`src/rtl/e1_frame_align_mon.sv`:
```
// E1 frame / multiframe alignment monitor: hunts for the FAS at any bit offset,
// confirms alignment with loss/regain thresholds, then tracks the MFAS.
module e1_frame_align_mon #(
  parameter int unsigned         WORD_W     = 8,
  parameter int unsigned         FRAME_BITS = 256,
  parameter logic [WORD_W-1:0]   FAS_WORD   = 8'h1B,
  parameter logic [WORD_W-1:0]   FAS_MASK   = 8'h7F,
  parameter int unsigned         LOSS_N     = 3,
  parameter int unsigned         REGAIN_N   = 3,
  parameter int unsigned         MF_SLOT    = 16,
  parameter logic [WORD_W-1:0]   MFAS_WORD  = 8'h0B,
  parameter logic [WORD_W-1:0]   MFAS_MASK  = 8'hFF,
  parameter int unsigned         MF_FRAMES  = 16,
  parameter int unsigned         MF_LOSS_N  = 2
) (
  input  logic                            clk,
  input  logic                            rst,
  input  logic                            bit_en,
  input  logic                            din,
  output logic                            frame_sync,
  output logic                            mf_sync,
  output logic                            frame_start,
  output logic                            mf_start,
  output logic                            los_evt,
  output logic [$clog2(FRAME_BITS)-1:0]   bit_pos,
  output logic [$clog2(MF_FRAMES)-1:0]    frame_num
);

  localparam int unsigned PW     = $clog2(FRAME_BITS);
  localparam int unsigned FW     = $clog2(MF_FRAMES);
  localparam int unsigned HW     = $clog2(REGAIN_N + 1);
  localparam int unsigned LW     = $clog2(LOSS_N + 1);
  localparam int unsigned MW     = $clog2(MF_LOSS_N + 1);
  localparam int unsigned MF_CHK = MF_SLOT * WORD_W + WORD_W - 1;

  typedef enum logic [1:0] {HUNT, REGAIN, SYNC} fstate_t;
  typedef enum logic       {MF_HUNT, MF_SYNC}    mstate_t;

  fstate_t fstate;
  mstate_t mstate;

  // Only the older WORD_W-1 bits are stored; the current din completes the word.
  logic [WORD_W-2:0] sr;
  logic [WORD_W-1:0] word;
  logic [HW-1:0]     hit_cnt;
  logic [LW-1:0]     miss_cnt;
  logic [MW-1:0]     mmiss;

  logic [PW-1:0] idx, pos_n;
  logic [FW-1:0] fn_inc, fn_n;
  logic          hit, mhit, fas_pt, mf_pt, wrap;
  logic          f_gain, f_lose, fsync_n, fstart_n;
  logic          mf_run, mf_hit_go, mf_drop, mf_stay, msync_n;

  assign word   = {sr, din};
  assign hit    = ((word ^ FAS_WORD) & FAS_MASK) == '0;
  assign mhit   = ((word ^ MFAS_WORD) & MFAS_MASK) == '0;
  assign idx    = (bit_pos == PW'(FRAME_BITS - 1)) ? '0 : bit_pos + PW'(1);
  assign pos_n  = (fstate == HUNT && hit) ? PW'(WORD_W - 1) : idx;
  assign fas_pt = idx == PW'(WORD_W - 1);
  assign mf_pt  = idx == PW'(MF_CHK);
  assign wrap   = pos_n == PW'(FRAME_BITS - 1);

  // Frame alignment decisions for the current bit
  assign f_gain   = (fstate == REGAIN && fas_pt && hit && hit_cnt == HW'(REGAIN_N - 1)) ||
                    (fstate == HUNT && hit && REGAIN_N == 1);
  assign f_lose   = fstate == SYNC && fas_pt && !hit && miss_cnt == LW'(LOSS_N - 1);
  assign fsync_n  = (fstate == SYNC && !f_lose) || f_gain;
  assign fstart_n = wrap && fsync_n;

  // Multiframe decisions; only live while frame alignment is held
  assign mf_run    = fstate == SYNC && !f_lose;
  assign mf_hit_go = mstate == MF_HUNT && mf_pt && mhit;
  assign mf_drop   = mstate == MF_SYNC && mf_pt && frame_num == '0 && !mhit &&
                     mmiss == MW'(MF_LOSS_N - 1);
  assign mf_stay   = (mstate == MF_SYNC && !mf_drop) || mf_hit_go;
  assign msync_n   = mf_run && mf_stay;
  assign fn_inc    = (frame_num == FW'(MF_FRAMES - 1)) ? '0 : frame_num + FW'(1);
  assign fn_n      = !msync_n ? '0 : (wrap ? fn_inc : frame_num);

  always_ff @(posedge clk) begin
    if (rst) begin
      fstate      <= HUNT;
      mstate      <= MF_HUNT;
      sr          <= '0;
      bit_pos     <= '0;
      frame_num   <= '0;
      hit_cnt     <= '0;
      miss_cnt    <= '0;
      mmiss       <= '0;
      frame_sync  <= 1'b0;
      mf_sync     <= 1'b0;
      frame_start <= 1'b0;
      mf_start    <= 1'b0;
      los_evt     <= 1'b0;
    end else begin
      frame_start <= 1'b0;
      mf_start    <= 1'b0;
      los_evt     <= 1'b0;
      if (bit_en) begin
        sr          <= word[WORD_W-2:0];
        bit_pos     <= pos_n;
        frame_start <= fstart_n;
        mf_start    <= fstart_n && msync_n && fn_n == '0;
        frame_num   <= fn_n;
        mf_sync     <= msync_n;

        unique case (fstate)
          HUNT: begin
            if (hit) begin
              hit_cnt <= HW'(1);
              if (f_gain) begin
                fstate     <= SYNC;
                frame_sync <= 1'b1;
              end else begin
                fstate <= REGAIN;
              end
            end
          end
          REGAIN: begin
            if (fas_pt) begin
              if (hit) begin
                hit_cnt <= hit_cnt + HW'(1);
                if (f_gain) begin
                  fstate     <= SYNC;
                  frame_sync <= 1'b1;
                  miss_cnt   <= '0;
                end
              end else begin
                fstate <= HUNT;
              end
            end
          end
          SYNC: begin
            if (fas_pt) begin
              if (hit) begin
                miss_cnt <= '0;
              end else if (f_lose) begin
                fstate     <= HUNT;
                frame_sync <= 1'b0;
                los_evt    <= 1'b1;
                miss_cnt   <= '0;
              end else begin
                miss_cnt <= miss_cnt + LW'(1);
              end
            end
          end
          default: fstate <= HUNT;
        endcase

        if (!mf_run) begin
          mstate <= MF_HUNT;
          mmiss  <= '0;
        end else if (mf_hit_go) begin
          mstate <= MF_SYNC;
          mmiss  <= '0;
        end else if (mstate == MF_SYNC && mf_pt && frame_num == '0) begin
          if (mhit) begin
            mmiss <= '0;
          end else if (mf_drop) begin
            mstate <= MF_HUNT;
            mmiss  <= '0;
          end else begin
            mmiss <= mmiss + MW'(1);
          end
        end
      end
    end
  end

endmodule

```
`config.mk`:
```
export PLATFORM = asap7
export DESIGN_NAME = e1_frame_align_mon
export DESIGN_NICKNAME = d
export VERILOG_FILES = /design/src/rtl/e1_frame_align_mon.sv
export SDC_FILE = /design/constraint.sdc
export NUM_CORES = 1
export LEC_CHECK = 0
export BUFFER_PORTS_ARGS = -buffer_cell BUFx2_ASAP7_75t_R
export CAP_MARGIN = 20
export CORE_ASPECT_RATIO = 2
export CORE_UTILIZATION = 59
export CORNER = BC
export DETAILED_ROUTE_END_ITERATION = 6
export PLACE_DENSITY = 0.81
export SYNTH_ARGS = -nofsm -noshare
export SYNTH_HDL_FRONTEND = slang
export SYNTH_SLANG_ARGS = --single-unit
```
`constraint.sdc`:
```
# times in ps, capacitances in fF
create_clock -name clk -period 330 [get_ports clk]
set_input_delay 16.5 -clock clk [delete_from_list [all_inputs] [get_ports clk]]
set_output_delay 16.5 -clock clk [all_outputs]
set_load 10 [all_outputs]
```
Word level (Yosys, flattened, before mapping)
Cells that the tools add are included.
{"block": "classes", "addsub": 5, "eq_ne": 21, "mux": 43, "bitwise_logic": 6, "reduce_logical": 41}
{"operator": "2-bit 2-to-1 mux", "n": 22}
{"operator": "8-bit equality test, second input constant", "n": 3}
{"operator": "1-bit logical AND", "n": 19}
{"operator": "8-bit zero test", "n": 2}
{"operator": "8-bit 2-to-1 mux", "n": 2}
{"operator": "2-bit inequality test, second input constant", "n": 7}
{"operator": "1-bit 2-to-1 mux", "n": 12}
{"operator": "4-bit 2-to-1 mux", "n": 3}
{"operator": "6-bit AND reduction", "n": 2}
{"operator": "8-bit by 1-bit adder with 8-bit output, second input constant", "n": 1}
{"operator": "8-bit by 3-bit equality test with 1-bit output, second input constant", "n": 1}
{"operator": "4-bit zero test", "n": 2}
{"operator": "2-bit case mux with 2 select lines", "n": 2}
{"operator": "7-bit AND reduction", "n": 1}
{"operator": "2-bit by 1-bit adder with 2-bit output, second input constant", "n": 3}
{"operator": "2-bit equality test, second input constant", "n": 3}
{"operator": "3-bit by 1-bit inequality test with 1-bit output, second input constant", "n": 2}
{"operator": "2-bit case mux with 3 select lines", "n": 1}
{"operator": "5-bit AND reduction", "n": 1}
{"operator": "5-bit OR reduction", "n": 1}
{"operator": "4-bit by 1-bit adder with 4-bit output, second input constant", "n": 1}
{"operator": "2-bit by 1-bit equality test with 1-bit output, second input constant", "n": 2}
{"operator": "4-bit equality test, second input constant", "n": 1}
{"operator": "1-bit zero test", "n": 4}
{"operator": "other kinds (13)", "n": 18}
{"block": "totals", "reg_bits": 33, "out_inout_bits": 17}

Logic depth before layout (Yosys ltp)
Gate-level depths: netlist (run 1).
{"block": "logic_depth", "word_depth": 14, "mapped_depth": 8, "depth_no_buf": 7}

Worst setup path after synthesis (run 1)
OpenSTA, ideal clock, no wires.
{"block": "synth_path", "path_type": "flip-flop to flip-flop", "start": "reg bit_pos[7]", "end": "reg frame_num[2]", "setup_time_ps": 15.3, "arrival_ps": 235.9, "required_ps": 314.7, "slack_ps": 78.9, "path_stages_with_launch": 8, "path_cell_list": "DFFHQNx1 -> INVx1 -> OA211x2 -> OA211x2 -> AOI21x1 -> OA211x2 -> AND5x1 -> AO21x1"}
{"block": "synth_via", "elab_chain_len": 12, "elab_cells_between_ends": 24}
{"item": "start: declaration", "line_no": "25", "rtl": "output logic [$clog2(FRAME_BITS)-1:0] bit_pos,"}
{"item": "start signal: assignment", "line_no": "102", "rtl": "bit_pos <= pos_n;"}
{"item": "8-bit by 1-bit adder with 8-bit output or 8-bit equality test (tied branches)", "line_no": "58", "rtl": "assign idx = (bit_pos == PW'(FRAME_BITS - 1)) ? '0 : bit_pos + PW'(1);"}
{"item": "8-bit 2-to-1 mux *", "line_no": "58"}
{"item": "8-bit equality test", "line_no": "61", "rtl": "assign mf_pt = idx == PW'(MF_CHK);"}
{"item": "1-bit logical AND (4 in a row)", "line_no": "74", "rtl": "assign mf_drop = mstate == MF_SYNC && mf_pt && frame_num == '0 && !mhit &&"}
{"item": "1-bit zero test", "line_no": "76", "rtl": "assign mf_stay = (mstate == MF_SYNC && !mf_drop) || mf_hit_go;"}
{"item": "1-bit logical AND", "line_no": "76"}
{"item": "1-bit logical OR", "line_no": "76"}
{"item": "1-bit logical AND", "line_no": "77", "rtl": "assign msync_n = mf_run && mf_stay;"}
{"item": "4-bit 2-to-1 mux *", "line_no": "79", "rtl": "assign fn_n = !msync_n ? '0 : (wrap ? fn_inc : frame_num);"}
{"item": "end signal: assignment", "line_no": "105", "rtl": "frame_num <= fn_n;"}
{"item": "end: declaration", "line_no": "26", "rtl": "output logic [$clog2(MF_FRAMES)-1:0] frame_num"}
Mark *: on every way between the ends. The rest lies on a longest branch, timed or not.
A chain may end at the register's enable or synchronous reset.

Worst setup path in the final report (run 1)
{"block": "layout_path", "start": "reg bit_pos[0]", "end": "reg frame_num[2]"}
Same word-level chain as after synthesis.

==> impl_metrics.tcl, run 1 <==
set metrics [dict create \
    end_kind "flip-flop" \
    die_h_um 11.7 \
    die_x_um 6.84 \
    core_area_um2 45.4 \
    cts-root-buf "BUFx2" \
    pre_cts_slack_ps 69.9 \
    gr-total-overflow 0 \
    synth_area_um2 27.6 \
    postRouteAntennaNets 0 \
    io_buffer_count 20 \
    cts.hold.buffers_added 2 \
    grt_pass1_vias 2037 \
    cts.path.max_buffers 2 \
    start_util_pct 60.8 \
    clk_pin_slew_ps 24 \
    leakagePower_nw 19.3 \
    first_pass_iters 3 \
    diodes 0 \
    whs_ps 6.91 \
    yosysTopAreaCell "DFFHQNx1" \
    ys_seq_area_share_pct 34.8 \
    yosysTopAreaCellShare_pct 34.8 \
    vias 2068 \
    crit_path_max_fanout 10 \
    ys_seq_elements 33 \
    clock_latency_ps 38 \
    startpoint_type "flip-flop" \
    cp.arrival_ps 289 \
    finalClockSkew_ps 4.05 \
    fin_crit_sh_pct 78.3 \
    syn_inst 230 \
    die_area_um2 79.8 \
    slew_headroom_pct 74.1 \
    post_drt_wl_per_cell_um 1.56 \
    synthArstFlopShare_pct 0 \
    hold_path.class "in2reg" \
    cts_buffers 5 \
    drc 0 \
    initialDrtViolationCount 32 \
    drv_cap 0 \
    irDropWorstVdd_uv 2770 \
    dp_hpwl_um 389 \
    finalMaxSlewViolations 0 \
    synth_cell_types 27 \
    r2r-start "bit_pos[0]" \
    power_density_nw_per_um2 9650 \
    critPathLaunch "bit_pos[0]" \
    nets 256 \
    tightest_slew_ps 82.8 \
    hp-start "rst" \
    ys_warn_count 1 \
    crit_required_ps 361 \
    cts_setup_buffers 0 \
    synth.net_count 234 \
    fmax_mhz 3870 \
    ctsResizeCount 0 \
    ys_top_cells_by_area "DFFHQNx1 35%, OA211x2 9.3%, NAND2x1 6.6%" \
    hold_viol_final 0 \
    ios 21 \
    rsz0062_at_grt "false" \
    vias_per_cell 6.40 \
    critPathKind "reg2reg" \
    grt_pass1_wl_um 829 \
    grt_max_degree 26 \
    min_period_ps 258 \
    status "finished clean" \
    fin_ws_ps 71.8 \
    cts_tree "done" \
    cts.htree.levels 2 \
    most-common-layout-cells "33 x INVx1, 33 x DFFHQNx1, 28 x BUFx2" \
    drive_gt1_share_pct 33.2 \
    area_delta_synth_final_pct 14.4 \
    grt_use_total_pct 8.22 \
    synth_flop_cell "DFFHQNx1" \
    routabilityCongestion 0.536 \
    setup_tns_ps 0 \
    cts_sinks 33 \
    synth_area_per_cell_um2 0.120 \
    routed_wl_um 505 \
    placementRows 35 \
    setup_viol 0 \
]
-- flip-flops by register name (all words and copies together) (netlist names), 2 cells and up --
signal and cells:
bit_pos 8, frame_num 4, fstate 2, hit_cnt 2, miss_cnt 2, mmiss 2
sr 7
-- metal layers --
metal	up-vias	track usage [%]	wire length (um)	part of all wire [%]
M1	857	-	-	-
M2	1118	13.5	160	32
M3	75	20.1	296	59
M4	18	2.35	31	6.1
M5	0	2.88	17	3.4
M6	0	0	0	0
M7	-	0	0	0
-- cells in the mapped netlist, drive strengths merged, types with 3 or more instances --
master  number
INV         34
DFFHQN      33
OA211       22
NAND2       21
AO21        20
OA21        12
AND3        11
AND4        11
OR3         10
AND2         9
AOI21        9
BUF          8
NOR2         7
OR2          5
OR4          4
AND5         3
AOI211       3
-- cell families after synthesis --
kind of cell,synth area share [%]
and+or+nand+nor,29.5
DFF,34.8
AOI/OAI and AO/OA,27.9
buffers and inverters,7.81
-- where the power goes --
group | total (mW) | leakage, nW | switching, mW | internal, mW
clock network | 0.117 | 0.718 | 0.0520 | 0.0649
registers | 0.157 | 5.40 | 0.00399 | 0.153
logic | 0.0308 | 13.2 | 0.0188 | 0.0119
total | 0.305 | 19.3 | 0.0748 | 0.230
-- worst max-delay path, stage by stage (launching register included) --
cell	delay, ps
DFFHQNx1	51
OR3x1	47
OA211x2	34
OA21x2	25
AOI21x1	21
OA211x2	29
AND5x1	31
AO21x1	12
-- layout make-up --
cell class	count	area (um2)
tap	70	2.04
fill	257	13.8
timing repair buffer	23	1.69
clock buffer	8	0.904
inverter	34	1.50
multi-input combinational	155	15.8
sequential	33	9.62
-- through the flow --
stage	std cells	instance area [um2]	power [mW]	util (%)
3_5_place_dp	313	30.6	0.194	67.3
3_3_place_gp	313	30.6	0.193	67.3
6_report	323	31.6	0.305	69.6
5_1_grt	323	31.6	0.311	69.6
4_1_cts	323	31.6	0.306	69.6
2_1_floorplan	230	27.6	0.189	-
-- final timing paths --
check        depth (start not counted)  slack, ps            to
max                                  7         72  frame_num[2]
min                                  3          7     fstate[1]
max reg2reg                          7         72  frame_num[2]
min reg2reg                          1         41    frame_sync
(Power assumes the default switching activity.)
==> run 2, diff against run 1 <==
Clock period 330 ps to 260 ps, I/O delays scaled along.
==> run 2 against run 1 <==
Net effect: sequential share of layout area down 1.2 points; first-iteration DRC count up 110%; design area up 4.2%; combinational power up 36%; core utilization up 2.9 points; sequential power up 27%; non-clock buffer count up 11; die area unchanged; clock skew down 0.59 ps; setup slack worse by 55 ps; sequential cell count unchanged; routed wire length up 1.8%.
==> impl_metrics.tcl, run 2 (synthesis results as in run 1) <==
set metrics [dict create \
    drive_gt1_share_pct 36.0 \
    slew_headroom_pct 74.2 \
    end_kind "flip-flop" \
    core_area_um2 45.4 \
    postRouteAntennaNets 0 \
    drv_cap 0 \
    seqCellArea_um2 9.62 \
    clk_pin_slew_ps 24 \
    finalClockSkew_ps 3.46 \
    drc 0 \
    cts-root-buf "BUFx2" \
    dp_hpwl_um 396 \
    design_area_um2 32.9 \
    crit_required_ps 290 \
    die_x_um 6.84 \
    routabilityCongestion 0.523 \
    fillers 271 \
    cts_tree "done" \
    fin_crit_sh_pct 93.7 \
    grt_max_degree 26 \
    grt_pass1_vias 2112 \
    die_area_um2 79.8 \
    tightest_slew_ps 82.6 \
    vias 2106 \
    cts.htree.levels 2 \
    place_area_um2 31.5 \
    largest_reg_flops 8 \
    placementRows 35 \
    finalMaxSlewViolations 0 \
    ios 21 \
    fmax_mhz 4100 \
    status "finished clean" \
    diodes 0 \
    nets 267 \
    hold_path.class "in2reg" \
    critPathLaunch "bit_pos[3]" \
    rsz0062_at_grt "false" \
    post_drt_wl_per_cell_um 1.54 \
    grt_use_total_pct 8.77 \
    cts.path.max_buffers 2 \
    io_buffer_count 20 \
    largest-register "bit_pos" \
    reg.largest.list "bit_pos (8), sr (7), frame_num (4)" \
    gr-total-overflow 0 \
    fin_util_pct 72.5 \
    cp.arrival_ps 274 \
    setup_tns_ps 0 \
    startpoint_type "flip-flop" \
    clock_latency_ps 39 \
    multi_input_area_um2 15.8 \
    power_density_nw_per_um2 13300 \
    cts_buffers 5 \
    leakagePower_nw 21.3 \
    min_period_ps 244 \
    r2r-start "bit_pos[3]" \
    die_h_um 11.7 \
    cts_sinks 33 \
    irDropWorstVdd_uv 9350 \
    vias_per_cell 6.31 \
    hold_viol_final 0 \
    area_delta_synth_final_pct 19.2 \
    setup_viol 0 \
    crit_path_max_fanout 5 \
    first_pass_iters 2 \
    start_util_pct 60.8 \
    routed_wl_um 514 \
    critPathKind "reg2reg" \
    most-common-layout-cells "33 x INVx1, 33 x DFFHQNx1, 27 x BUFx2" \
    hp-start "rst" \
    ctsResizeCount 0 \
    grt_pass1_wl_um 888 \
    initialDrtViolationCount 68 \
]
-- run 2: changes by cell type in the layout (fill, tap and decap cells not counted), sizes merged --
cell and change:
BUF +11
-- run 2: cell type report --
type	count	area share, %
tap	70	6.20
sequential	33	29.2
clock buffer	8	3.85
inverter	34	4.56
timing repair buffer	34	8.06
multi-input combinational	155	48.1
-- run 2: path summary, 6_finish.rpt --
path,slack (ps),end,cells past startpoint
max,16,mf_start,7
min,3,bit_pos[5],3
max reg2reg,16,mf_start,7
min reg2reg,41,frame_sync,1
-- run 2: what timing repair did --
action | 4_1_cts | 5_1_grt
setup buffers | 0 | 0
setup endpoints to repair | 0 | 0
hold buffers | 2 | 0
endpoints found under the hold margin | 9 | 0
-- run 2: power breakdown --
group	switching (mW)	internal [mW]	total, mW
logic	0.0254	0.0164	0.0418
registers	0.00402	0.195	0.199
clock network	0.0693	0.129	0.198
-- run 2: worst max-delay path, stage by stage (launching register included) --
cell and delay [ps]:
DFFHQNx1 41, OR4x2 40, OR5x1 41, AO31x2 23, OR3x2 31, AO21x1 20
OAI21x1 7, AND5x2 30
-- run 2: through the flow --
stage	total power [mW]	setup slack, ps	hold WS (ps)	std cells
detailed placement	0.247	17.5	35.0	324
finish	0.438	16.3	3.12	334
CTS	0.439	18.7	2.98	334
global placement	0.247	17.4	35.0	324
global route	0.447	11.9	2.28	334
floorplan	0.240	8.88	23.7	230
-- run 2: layer usage --
layer / up-vias / global-route usage (%) / wire [um]
M5: 0 / 2.57 / 13
M3: 83 / 20.9 / 306
M2: 1129 / 15.5 / 162
M6: 0 / 0 / 0
M4: 15 / 2.52 / 32
M7: - / 0 / 0
M1: 879 / - / -
